File: config.mk
export PLATFORM = asap7
export DESIGN_NAME = mem_wb_elastic_reg
export DESIGN_NICKNAME = d
export VERILOG_FILES = /design/src/rtl/mem_wb_elastic_reg.sv
export SDC_FILE = /design/constraint.sdc
export NUM_CORES = 1
export LEC_CHECK = 0
export ABC_AREA = 1
export BUFFER_PORTS_ARGS = -buffer_cell BUFx2_ASAP7_75t_R
export CORE_MARGIN = 2
export CORE_UTILIZATION = 53
export CORNER = TC
export CTS_BUF_LIST = BUFx8_ASAP7_75t_R
export DETAILED_ROUTE_END_ITERATION = 6
export PLACE_DENSITY_LB_ADDON = 0.25
export SKIP_CTS_REPAIR_TIMING = 1
export SYNTH_ARGS = -nofsm -noshare
export SYNTH_HDL_FRONTEND = slang
export SYNTH_SLANG_ARGS = --single-unit
File: constraint.sdc
# times in ps, capacitances in fF
create_clock -name clk -period 240 [get_ports clk]
set_input_delay 12 -clock clk [delete_from_list [all_inputs] [get_ports clk]]
set_output_delay 12 -clock clk [all_outputs]
set_load 10 [all_outputs]
File: src/rtl/mem_wb_elastic_reg.sv
// rtl/mem_wb_elastic_reg.sv - MEM/WB pipeline register with valid/ready skid buffer and load lane extraction
//
// Purpose:
//   Elastic MEM/WB register. An output register O feeds the WB stage. A skid
//   register S absorbs one extra entry, so in_ready can be a flop and never
//   depends combinationally on out_ready. Load data is lane-extracted and
//   sign/zero-extended before it is stored. A misaligned access becomes an
//   exception bubble.
//
// Ports:
//   clk, reset          clock; synchronous active-high reset
//   flush               drop held entries and the entry offered this cycle
//   in_valid/in_ready   upstream handshake (MEM stage)
//   in_pc .. in_data    pipeline payload from MEM
//   in_miss_align       misaligned access; replaces the payload with an exception
//   in_load_size        0 byte, 1 half, 2 word, 3 pass-through
//   in_load_sext        sign-extend sub-word loads
//   in_byte_off         byte offset of the access inside the data word
//   out_valid/out_ready downstream handshake (WB stage)
//   out_pc .. out_data  registered payload to WB
module mem_wb_elastic_reg #(
    parameter int DW = 32,
    parameter int AW = 30,
    parameter int RW = 5,
    parameter int CW = 2,
    parameter int EW = 3,
    parameter logic [EW-1:0] EXP_MISS_ALIGN = 'h3
) (
    input  logic                      clk,
    input  logic                      reset,
    input  logic                      flush,
    input  logic                      in_valid,
    output logic                      in_ready,
    input  logic [AW-1:0]             in_pc,
    input  logic                      in_en,
    input  logic                      in_br_flag,
    input  logic [CW-1:0]             in_ctrl_op,
    input  logic [RW-1:0]             in_dst_addr,
    input  logic                      in_gpr_we_,
    input  logic [EW-1:0]             in_exp_code,
    input  logic [DW-1:0]             in_data,
    input  logic                      in_miss_align,
    input  logic [1:0]                in_load_size,
    input  logic                      in_load_sext,
    input  logic [$clog2(DW/8)-1:0]   in_byte_off,
    output logic                      out_valid,
    input  logic                      out_ready,
    output logic [AW-1:0]             out_pc,
    output logic                      out_en,
    output logic                      out_br_flag,
    output logic [CW-1:0]             out_ctrl_op,
    output logic [RW-1:0]             out_dst_addr,
    output logic                      out_gpr_we_,
    output logic [EW-1:0]             out_exp_code,
    output logic [DW-1:0]             out_data
);

    localparam int OW = $clog2(DW/8);
    // Width of the "word" load: 32 bits, or the whole data word when narrower.
    localparam int WW = (DW > 32) ? 32 : DW;
    // Packed payload: {pc, en, br_flag, ctrl_op, dst_addr, gpr_we_, exp_code, data}
    localparam int PW = AW + 3 + CW + RW + EW + DW;
    // Half loads ignore offset bit 0; word loads ignore bits [1:0] (and use no offset at all when DW <= 32).
    localparam logic [OW-1:0] HALF_MASK = ~OW'(1);
    localparam logic [OW-1:0] WORD_MASK = (DW > 32) ? ~OW'(3) : '0;
    // Idle payload: everything zero except the active-low write enable.
    localparam logic [PW-1:0] RESET_PL = PW'(1) << (EW + DW);

    logic [PW-1:0] o_q, o_d, s_q, s_d;
    logic          o_valid_q, o_valid_d, s_valid_q, s_valid_d;

    logic [OW-1:0] sh_off;
    logic [DW-1:0] shifted;
    logic [DW-1:0] ext_data;
    logic [PW-1:0] new_pl;
    logic          accept, pop;

    always_comb begin
        sh_off = '0;
        case (in_load_size)
            2'd0:    sh_off = in_byte_off;
            2'd1:    sh_off = in_byte_off & HALF_MASK;
            2'd2:    sh_off = in_byte_off & WORD_MASK;
            default: sh_off = '0;
        endcase
    end

    // Bring the selected lane down to bit 0, then extend from its top bit.
    assign shifted = in_data >> {sh_off, 3'b000};

    always_comb begin
        ext_data = in_data;
        case (in_load_size)
            2'd0: ext_data = in_load_sext ? DW'($signed(shifted[7:0]))    : DW'(shifted[7:0]);
            2'd1: ext_data = in_load_sext ? DW'($signed(shifted[15:0]))   : DW'(shifted[15:0]);
            2'd2: ext_data = in_load_sext ? DW'($signed(shifted[WW-1:0])) : DW'(shifted[WW-1:0]);
            default: ext_data = in_data;
        endcase
    end

    // A misaligned access keeps its pc/en/br_flag for the exception handler and becomes a no-write bubble.
    always_comb begin
        if (in_miss_align) begin
            new_pl = {in_pc, in_en, in_br_flag, {CW{1'b0}}, {RW{1'b0}}, 1'b1,
                      EXP_MISS_ALIGN, {DW{1'b0}}};
        end else begin
            new_pl = {in_pc, in_en, in_br_flag, in_ctrl_op, in_dst_addr, in_gpr_we_,
                      in_exp_code, ext_data};
        end
    end

    assign in_ready  = !s_valid_q;
    assign out_valid = o_valid_q;
    assign accept    = in_valid && in_ready;
    assign pop       = o_valid_q && out_ready;

    // When S is full in_ready is low, so "pop with S full" never coincides with an accept.
    always_comb begin
        o_d       = o_q;
        s_d       = s_q;
        o_valid_d = o_valid_q;
        s_valid_d = s_valid_q;
        if (flush) begin
            o_d       = RESET_PL;
            o_valid_d = 1'b0;
            s_valid_d = 1'b0;
        end else if (pop && s_valid_q) begin
            o_d       = s_q;
            s_valid_d = 1'b0;
        end else if (accept && (!o_valid_q || pop)) begin
            o_d       = new_pl;
            o_valid_d = 1'b1;
        end else if (accept) begin
            s_d       = new_pl;
            s_valid_d = 1'b1;
        end else if (pop) begin
            o_valid_d = 1'b0;
        end
    end

    always_ff @(posedge clk) begin
        if (reset) begin
            o_q       <= RESET_PL;
            s_q       <= RESET_PL;
            o_valid_q <= 1'b0;
            s_valid_q <= 1'b0;
        end else begin
            o_q       <= o_d;
            s_q       <= s_d;
            o_valid_q <= o_valid_d;
            s_valid_q <= s_valid_d;
        end
    end

    assign {out_pc, out_en, out_br_flag, out_ctrl_op, out_dst_addr, out_gpr_we_,
            out_exp_code, out_data} = o_q;

endmodule

==> metrics, run 1 <==
status=finished with violations; failing checks=negative setup slack; unrepaired setup endpoints after global routing=true; Synth-to-Final Area Change=27.70%; Final Setup Violations=136; max incr delay on CP=67 ps; final instance area=approximately 160 um^2; share of cells above drive strength 1=approximately 45%; Post-DP Area=about 140 um^2; most frequent cells in the layout=BUFx2 (239), DFFHQNx1 (151), AOI21x1 (132); HP Class=primary input to flop; CTS Sinks=152; crit path cell chain=OA211x2, NOR2x2, BUFx6f, INVx8, BUFx12f, OA211x2, AOI211x1; num rows=56; grt total ovfl=0; Yosys top cell by area=DFFHQNx1; Die ar.=between 300 and 400 um^2; placement-stage worst setup slack=-14.02 ps; core area=231.1 um^2; Final Max Tran Viols=0; CP Class=flop to flop; Port Buffers=roughly 160; diodes inserted=0; WP data arrival=313 ps; synthesized area per cell=0.1292 um^2; drt pass-1 iters=4; insertion delay to the later sink of the worst-skew pair=about 64 ps; DP Wirelength=2.139 mm; Design Power=approximately 0.0018 W; Die Y=19.34 um; area share of the largest cell type after synthesis=35.55%; #FFs+latches synth=about 150; ANT nets after route=0; most frequent CP cell=OA211x2; Final min period=between 200 and 300 ps; M3 wire len=1.419 mm; post-synthesis cell type count=33; Boundary Pins=around 160; DR WL/cell=2.166 um; Setup crit start kind=flop; worst-margin pin slew=136.5 ps; Clock transition at path regs=between 20 and 25 ps; Max Clock Freq=about 3.8 GHz; CP max stage cell=DFFHQNx2; Iter 0 DRT Violations=between 200 and 250; max capacitance violation total=0; Max-slew headroom=57.33%; worst-path maximum fanout=10; PwrDens=11350 nW/um^2; largest net degree at the start of global routing=48; skew final=4.544 ps; DRC viols=0; Final Hold Viols=0; CTS tree=built; CTS Root Cell=BUFx8; Ys Warns=1; number of global-route vias before repair=8361; M4 Wirelength=285 um; routed wire length=2.972 mm; nets=roughly 1300; instance count of the mapped netlist=965; Tot GR Track Use=approximately 9%; Tcrit/Tclk final=110.3%; Worst setup EP type=flop; H-tree depth=4; sequential area share after synthesis=between 30% and 40%; Lkg Pwr=between 100 and 150 nW; Setup TNS=-2340 ps; commonest non-fill, non-tap cell in the layout=BUFx2; Final Core Density=just under 70%; CTS Buf Count=17; sum of routed wire segments on M2=1.136 mm; maximum root-to-sink buffer count=2; ranking of synthesized cells by area=DFFHQNx1 (36%), AOI21x1 (12%), OA211x2 (8.7%); GPL Wtd Cong=0.5578; CP required=288 ps; Via Count=between 9000 and 10000; Syn Nets=between 1000 and 1500; Syn Std Cell Area=124.7 um^2; Vias/cell=7.039; Worst VDD drop=5.585 mV; die width=19.34 um; Initial Util=53.96%; first-pass GRT wire length=roughly 4.3 mm; Setup WS post-layout=-24.84 ps
## layer usage
layer / GRT usage [%] / up-vias / share of wire (%)
M2: 20.77 / 5152 / 38
M7: 0 / - / 0
M6: 0 / 0 / 0
M1: - / 3852 / -
M3: 16.68 / 545 / 48
M4: 2.986 / 108 / 9.6
M5: 3.632 / 0 / 4.4
## critical path: cells and delay by family (launching register included)
family / cells / cell delay (ps)
AO/OA/AOI/OAI: 3 / 101
flip-flops: 1 / 67
buffers and inverters: 3 / 58
AND/OR/NAND/NOR: 1 / 21
## registers in the layout (all words and copies together) (netlist names)
signal / cells
out_valid: 1
o_q: 75
s_valid_q: 1
s_q: 75
## metrics by stage
stage,hold slack [ps],std cells
finish,4.279,1372
global placement,47.17,1233
CTS,-22.41,1265
floorplan,28.48,965
detailed placement,48.99,1233
global route,0.3082,1372
## kinds of logic after synthesis
family                    after synthesis  synth area share [%]
AOI/OAI and AO/OA                     401                 38.01
xor gates and xnor gates                1                0.1286
buffers and inverters                 214                 10.56
DFF                                   152                 35.55
and+or+nand+nor                       197                 15.75
## final timing paths
check	to	from	slack, ps	cells after the start
setup / recovery	o_q[45]	s_valid_q	-25	7
hold / removal	s_q[1]	in_data[1]	4	5
setup reg to reg	o_q[45]	s_valid_q	-25	7
hold reg to reg	o_q[69]	o_q[69]	58	1
## where the power goes
part	switching, W	leakage [nW]	internal, W	total [W]
clock network	0.000339	6.15	0.000282	0.000622
registers	0.0000117	33.6	0.000773	0.000785
logic	0.000229	109	0.000172	0.000401
## area by class of cell
class | count | area [um^2]
fillers | 1206 | 71.85
multi-input cells | 600 | 68.10
flip-flops and latches | 152 | 44.34
repair buffers | 346 | 31.94
inverters | 130 | 6.094
well taps | 112 | 3.266
clock buffers | 17 | 2.974
clock inverters | 15 | 2.493
## cells in the mapped netlist
master / instances
INVx6: 1
AOI21x1: 132
NAND2x2: 1
OAI21x1: 50
DFFHQNx1: 152
INVx5: 1
XNOR2x2: 1
AND2x6: 1
BUFx12f: 3
AO221x1: 1
AOI211x1: 41
OA211x2: 93
NAND3x1: 15
INVx4: 1
NAND3x2: 1
AND4x1: 1
INVx2: 1
AND3x1: 8
BUFx6f: 4
NOR3x2: 1
BUFx16f: 1
AO21x1: 40
BUFx3: 1
NOR2x2: 11
AND2x2: 17
NAND2x1: 103
OA21x2: 44
OR4x1: 7
BUFx4f: 1
BUFx2: 74
OR3x1: 19
NOR2x1: 12
INVx1: 126
No activity file was read; power rests on OpenSTA's default activity.
==> run 2: changes to the inputs <==
Settings changed: SETUP_SLACK_MARGIN set to 5.0.
==> run 2 against run 1 <==
  * The flow still finishes with violations (negative setup slack)
  * Sequential cell count unchanged
  * Fmax up 0.34%
  * First-iteration DRC count down 2.2%
  * Hold slack worse by 1.9 ps
  * Core utilization down 1.6 points
  * Sequential share of layout area up 0.65 points
  * Worst setup slack better by 0.90 ps
  * Via count down 0.81%
==> metrics, run 2 (synthesis gave the netlist of run 1 again) <==
M3 wire len=1.385 mm (was 1.419 mm); nets=1306 (was 1333); Iter 0 DRT Violations=218 (was 223); Vias/cell=7.122 (was 7.039); maximum root-to-sink buffer count=2 (unchanged); max capacitance violation total=0 (unchanged); number of global-route vias before repair=8218 (was 8361); CTS Root Cell=BUFx8 (unchanged); commonest non-fill, non-tap cell in the layout=BUFx2 (unchanged); M4 Wirelength=286 um (was 285 um); HP Class=primary input to flop (unchanged); diodes inserted=0 (unchanged); ANT nets after route=0 (unchanged); die width=19.34 um (unchanged); r2r startpoint=s_valid_q (unchanged); core area=231.1 um^2 (unchanged); skew final=6.661 ps (was 4.544 ps); first-pass GRT wire length=4.274 mm (was 4.335 mm); routed wire length=2.914 mm (was 2.972 mm); GPL Wtd Cong=0.5564 (was 0.5578); Synth-to-Final Area Change=24.80% (was 27.70%); CTS Buf Count=17 (unchanged); CTS Sinks=152 (unchanged); Final min period=263.9 ps (was 264.8 ps); Initial Util=53.96% (unchanged); status=finished with violations (unchanged); largest net degree at the start of global routing=59 (was 48); CP Class=flop to flop (unchanged); Clock transition at path regs=19 ps (was 23 ps); CP required=287 ps (was 288 ps); Worst VDD drop=4.898 mV (was 5.585 mV); Max Clock Freq=3.789 GHz (was 3.776 GHz); Boundary Pins=163 (unchanged); Setup TNS=-2021 ps (was -2340 ps); Final Setup Violations=148 (was 136); insertion delay to the later sink of the worst-skew pair=67 ps (was 64 ps); Die Y=19.34 um (unchanged); H-tree depth=4 (unchanged); largest registers=o_q: 75 flops, s_q: 75 flops (unchanged); Worst setup EP type=flop (unchanged); Setup crit end=o_q[64] (was o_q[45]); drt pass-1 iters=6 (was 4); DR WL/cell=2.167 um (was 2.166 um); failing checks=negative setup slack (unchanged); grt total ovfl=0 (unchanged); Final Hold Viols=0 (unchanged); Via Count=9579 (was 9657); worst-case reg-to-reg path depth=6 (was 7); share of cells above drive strength 1=44.12% (was 45.40%); sum of routed wire segments on M2=1.137 mm (was 1.136 mm); Max-slew headroom=58.67% (was 57.33%); CTS tree=built (unchanged); Setup WS post-layout=-23.94 ps (was -24.84 ps); Lkg Pwr=142.5 nW (was 149.0 nW); PwrDens=11460 nW/um^2 (was 11350 nW/um^2); DRC viols=0 (unchanged); DP Wirelength=2.052 mm (was 2.139 mm); Port Buffers=162 (unchanged); Die ar.=373.9 um^2 (unchanged); worst-margin pin slew=132.3 ps (was 136.5 ps); WP data arrival=311 ps (was 313 ps); Tcrit/Tclk final=110.0% (was 110.3%); Tot GR Track Use=8.814% (was 8.980%); Final Core Density=67.34% (was 68.90%); worst-path maximum fanout=20 (was 10); r2r setup slk=-24 ps (was -25 ps); most frequent cells in the layout=BUFx2 (240), DFFHQNx1 (151), AOI21x1 (132) (was BUFx2 (239), DFFHQNx1 (151), AOI21x1 (132)); unrepaired setup endpoints after global routing=true (unchanged); CP startpoint=s_valid_q (unchanged); Final Max Tran Viols=0 (unchanged); num rows=56 (unchanged); R2R Path End=o_q[64] (was o_q[45]); Setup crit start kind=flop (unchanged)
[run 2: cell types whose count changed in the layout (fill, tap and decap cells not counted), moves of 2 or more]
cell     delta
INVx3       +2
BUFx6f      +5
BUFx10      -2
BUFx12f     -6
BUFx3      -25
INVx2       -2
BUFx8       +2
INVx8       -3
INVx4       +2
[run 2: worst min-delay path by stage]
stage	start	endpoint	cells after the start
after global placement	reset	s_q[36]	3
after global routing	in_dst_addr[3]	s_q[39]	3
final	out_ready	out_valid	4
after floorplan	flush	out_valid	2
after detailed placement	reset	s_q[36]	3
after CTS	reset	s_q[36]	3
[run 2: critical path, stage by stage, from the launching register on]
cell and delay, ps:
DFFHQNx2 69, OA211x2 48, NOR2x2 24, INVx3 17, BUFx12f 22, OA211x2 41, AOI211x1 15
[run 2: power breakdown]
group          leakage (nW)  internal, W  switching, W
logic                   103     0.000161      0.000226
registers              33.6     0.000774     0.0000118
clock network          6.03     0.000289      0.000323
[run 2: area by class of cell]
| cell class | count | area (um^2) |
|---|---|---|
| sequential | 152 | 44.34 |
| tap | 112 | 3.266 |
| inverter | 130 | 6.022 |
| clock inverter | 14 | 2.245 |
| timing repair buffer | 318 | 28.33 |
| fill | 1174 | 75.47 |
| clock buffer | 18 | 3.149 |
| multi-input combinational | 601 | 68.25 |
[run 2: layer usage]
| layer | vias up | global-route usage [%] | share of wire [%] |
|---|---|---|---|
| M7 | - | 0 | 0 |
| M3 | 532 | 16.87 | 48 |
| M6 | 0 | 0 | 0 |
| M5 | 0 | 2.292 | 3.6 |
| M4 | 98 | 3.039 | 9.8 |
| M1 | 3799 | - | - |
| M2 | 5150 | 20.81 | 39 |
[run 2: through the flow]
stage               setup slack (ps)  instance area [um^2]  power, W  hold slack [ps]  instances
CTS                           -13.66                 146.7  0.001756           -25.62       1252
detailed placement            -15.61                 141.3  0.001168            45.33       1220
global placement              -11.35                 141.3  0.001166            44.88       1220
finish                        -23.94                 155.6  0.001784            2.378       1345
global route                  -25.87                 155.6  0.001827           0.1574       1345
floorplan                     -46.18                 127.5  0.001084            28.48        965
==> run 3: changes to the inputs <==
Settings changed: SKIP_CTS_REPAIR_TIMING 1 to not set.
==> run 3 against run 2 <==
  * The flow still finishes with violations (negative setup slack)
  * Design area is 1.3% higher
  * Hold slack worse by 0.45 ps
  * Clock-buffer cell count stayed put
  * Critical path type unchanged
  * Clock skew is 0.15 ps lower
  * Core utilization is 0.88 points higher
  * Register-to-register slack better by 6 ps
  * First-iteration DRC count is 0.46% higher
  * Sequential share of layout area is 0.37 points lower
  * Critical path depth stayed put
  * Combinational power is 1% higher
  * Sequential power hardly changed
==> metrics, run 3 (synthesis gave the netlist of run 1 again) <==
routed wire length=2.987 mm (was 2.914 mm); crit path cell chain=INVx3, AND4x2, NAND2x2, BUFx6f, OR3x1, OA211x2 (was OA211x2, NOR2x2, INVx3, BUFx12f, OA211x2, AOI211x1); HP Class=primary input to flop (unchanged); Final Max Tran Viols=0 (unchanged); Setup crit start kind=flop (unchanged); CTS tree=built (unchanged); grt total ovfl=0 (unchanged); PwrDens=11350 nW/um^2 (was 11460 nW/um^2); unrepaired setup endpoints after global routing=true (unchanged); Die Y=19.34 um (unchanged); number of global-route vias before repair=8709 (was 8218); DRC viols=0 (unchanged); core area=231.1 um^2 (unchanged); Clock transition at path regs=18 ps (was 19 ps); M4 Wirelength=316 um (was 286 um); Iter 0 DRT Violations=219 (was 218); Boundary Pins=163 (unchanged); CP required=297 ps (was 287 ps); most frequent cells in the layout=BUFx2 (239), DFFHQNx1 (151), AOI21x1 (132) (was BUFx2 (240), DFFHQNx1 (151), AOI21x1 (132)); Max-slew headroom=56.57% (was 58.67%); multi-input combinational cell area=67.99 um^2 (was 68.25 um^2); worst-path maximum fanout=9 (was 20); first-pass GRT wire length=4.566 mm (was 4.274 mm); max capacitance violation total=0 (unchanged); Initial Util=53.96% (unchanged); commonest non-fill, non-tap cell in the layout=BUFx2 (unchanged); Layout fillers=1151 (was 1174); final instance area=157.6 um^2 (was 155.6 um^2); CP Class=flop to flop (unchanged); die width=19.34 um (unchanged); largest registers=o_q: 75 flops, s_q: 75 flops (unchanged); worst hold slack=1.925 ps (was 2.378 ps); Final Core Density=68.22% (was 67.34%); worst-margin pin slew=139.0 ps (was 132.3 ps); GPL Wtd Cong=0.5564 (unchanged); r2r startpoint=out_valid (was s_valid_q); max incr delay on CP=66 ps (was 69 ps); Setup TNS=-1533 ps (was -2021 ps); drt pass-1 iters=4 (was 6); share of cells above drive strength 1=44.32% (was 44.12%); Tcrit/Tclk final=107.5% (was 110.0%); Final Setup Violations=148 (unchanged); CTS Root Cell=BUFx8 (unchanged); Post-DP Area=141.3 um^2 (unchanged); FF+latch area=44.34 um^2 (unchanged); Die ar.=373.9 um^2 (unchanged); DR WL/cell=2.208 um (was 2.167 um); diodes inserted=0 (unchanged); CP max stage cell=DFFHQNx1 (was DFFHQNx2); Vias/cell=7.197 (was 7.122); Lkg Pwr=148.1 nW (was 142.5 nW); Tot GR Track Use=9.433% (was 8.814%); Worst Hold Endpoint=s_valid_q (was out_valid); Hold Startpoint=in_valid (was out_ready); sum of routed wire segments on M2=1.135 mm (was 1.137 mm); Setup WS post-layout=-18.07 ps (was -23.94 ps); status=finished with violations (unchanged); Final Hold Viols=0 (unchanged); largest net degree at the start of global routing=59 (unchanged); Final min period=258.1 ps (was 263.9 ps); Port Buffers=162 (unchanged); DP Wirelength=2.052 mm (unchanged); Worst VDD drop=4.826 mV (was 4.898 mV); CTS Buf Count=17 (unchanged); Synth-to-Final Area Change=26.44% (was 24.80%); Max Clock Freq=3.875 GHz (was 3.789 GHz); worst-case reg-to-reg path depth=6 (unchanged); Via Count=9738 (was 9579); M3 wire len=1.443 mm (was 1.385 mm); WP data arrival=315 ps (was 311 ps); CTS Sinks=152 (unchanged); H-tree depth=4 (unchanged); failing checks=negative setup slack (unchanged); nets=1314 (was 1306); num rows=56 (unchanged); Worst setup EP type=flop (unchanged); r2r setup slk=-18 ps (was -24 ps); ANT nets after route=0 (unchanged); insertion delay to the later sink of the worst-skew pair=66 ps (was 67 ps); R2R Path End=s_q[32] (was o_q[64]); Hold Crit Depth=3 (was 4); maximum root-to-sink buffer count=2 (unchanged); skew final=6.507 ps (was 6.661 ps)
## run 3: cell types whose count changed in the layout (fill, tap and decap cells not counted)
cell | before | now
BUFx10 | 1 | 3
BUFx12f | 6 | 10
BUFx16f | 1 | 3
BUFx2 | 240 | 239
BUFx4f | 2 | 4
BUFx5 | 0 | 1
BUFx6f | 36 | 33
BUFx8 | 19 | 21
INVx3 | 7 | 6
INVx4 | 3 | 4
NAND2x1 | 92 | 94
NAND2x2 | 14 | 11
## run 3: routing by layer
metal  track usage (%)  vias to the layer above  part of all wire (%)
M2               21.94                     5259                    38
M5               2.292                        0                   3.0
M4               2.965                       86                    11
M1                   -                     3814                     -
M3               18.67                      579                    48
M7                   0                        -                     0
M6                   0                        0                     0
## run 3: worst max-delay path by stage
stage,start,end,slack (ps),depth (start not counted)
CTS,s_valid_q,o_q[60],-10,6
detailed placement,s_valid_q,o_q[19],-16,7
floorplan,s_valid_q,o_q[50],-46,6
global placement,s_valid_q,o_q[16],-11,7
finish,out_valid,s_q[32],-18,6
global route,out_valid,o_q[11],-24,9
## run 3: power breakdown
group	total, W	internal [W]	switching (W)
Clock	0.000612	0.000289	0.000323
Sequential	0.000785	0.000774	0.0000117
Combinational	0.000392	0.000165	0.000227
Total	0.00179	0.00123	0.000562
## run 3: metrics by stage
step | setup slack, ps | cells | power (W)
2_1_floorplan | -46.18 | 965 | 0.001084
3_3_place_gp | -11.35 | 1220 | 0.001166
3_5_place_dp | -15.61 | 1220 | 0.001168
4_1_cts | -10.38 | 1344 | 0.001790
5_1_grt | -23.52 | 1353 | 0.001834
6_report | -18.07 | 1353 | 0.001790
## run 3: layout make-up
cell class | count | area share [%]
Timing Repair Buffer | 327 | 19.42
Clock buffer | 18 | 1.998
Tap cell | 112 | 2.072
Multi-Input combinational cell | 600 | 43.13
Inverter | 130 | 3.829
Clock inverter | 14 | 1.424
Sequential cell | 152 | 28.13
## run 3: critical path: cells and delay by family, from the launching register on
kind	cells	cell delay, ps
and+or+nand+nor	3	99
buffers and inverters	2	46
DFF	1	66
AOI/OAI and AO/OA	1	35
## run 3: repair_timing
action | 4_1_cts | 5_1_grt
pin swaps | 34 | 18
resized for setup | 35 | 14
hold endpoints to repair | 72 | 3
hold buffers | 74 | 3
setup endpoints to repair | 145 | 150
setup buffers | 8 | 0
gates cloned | 10 | 6
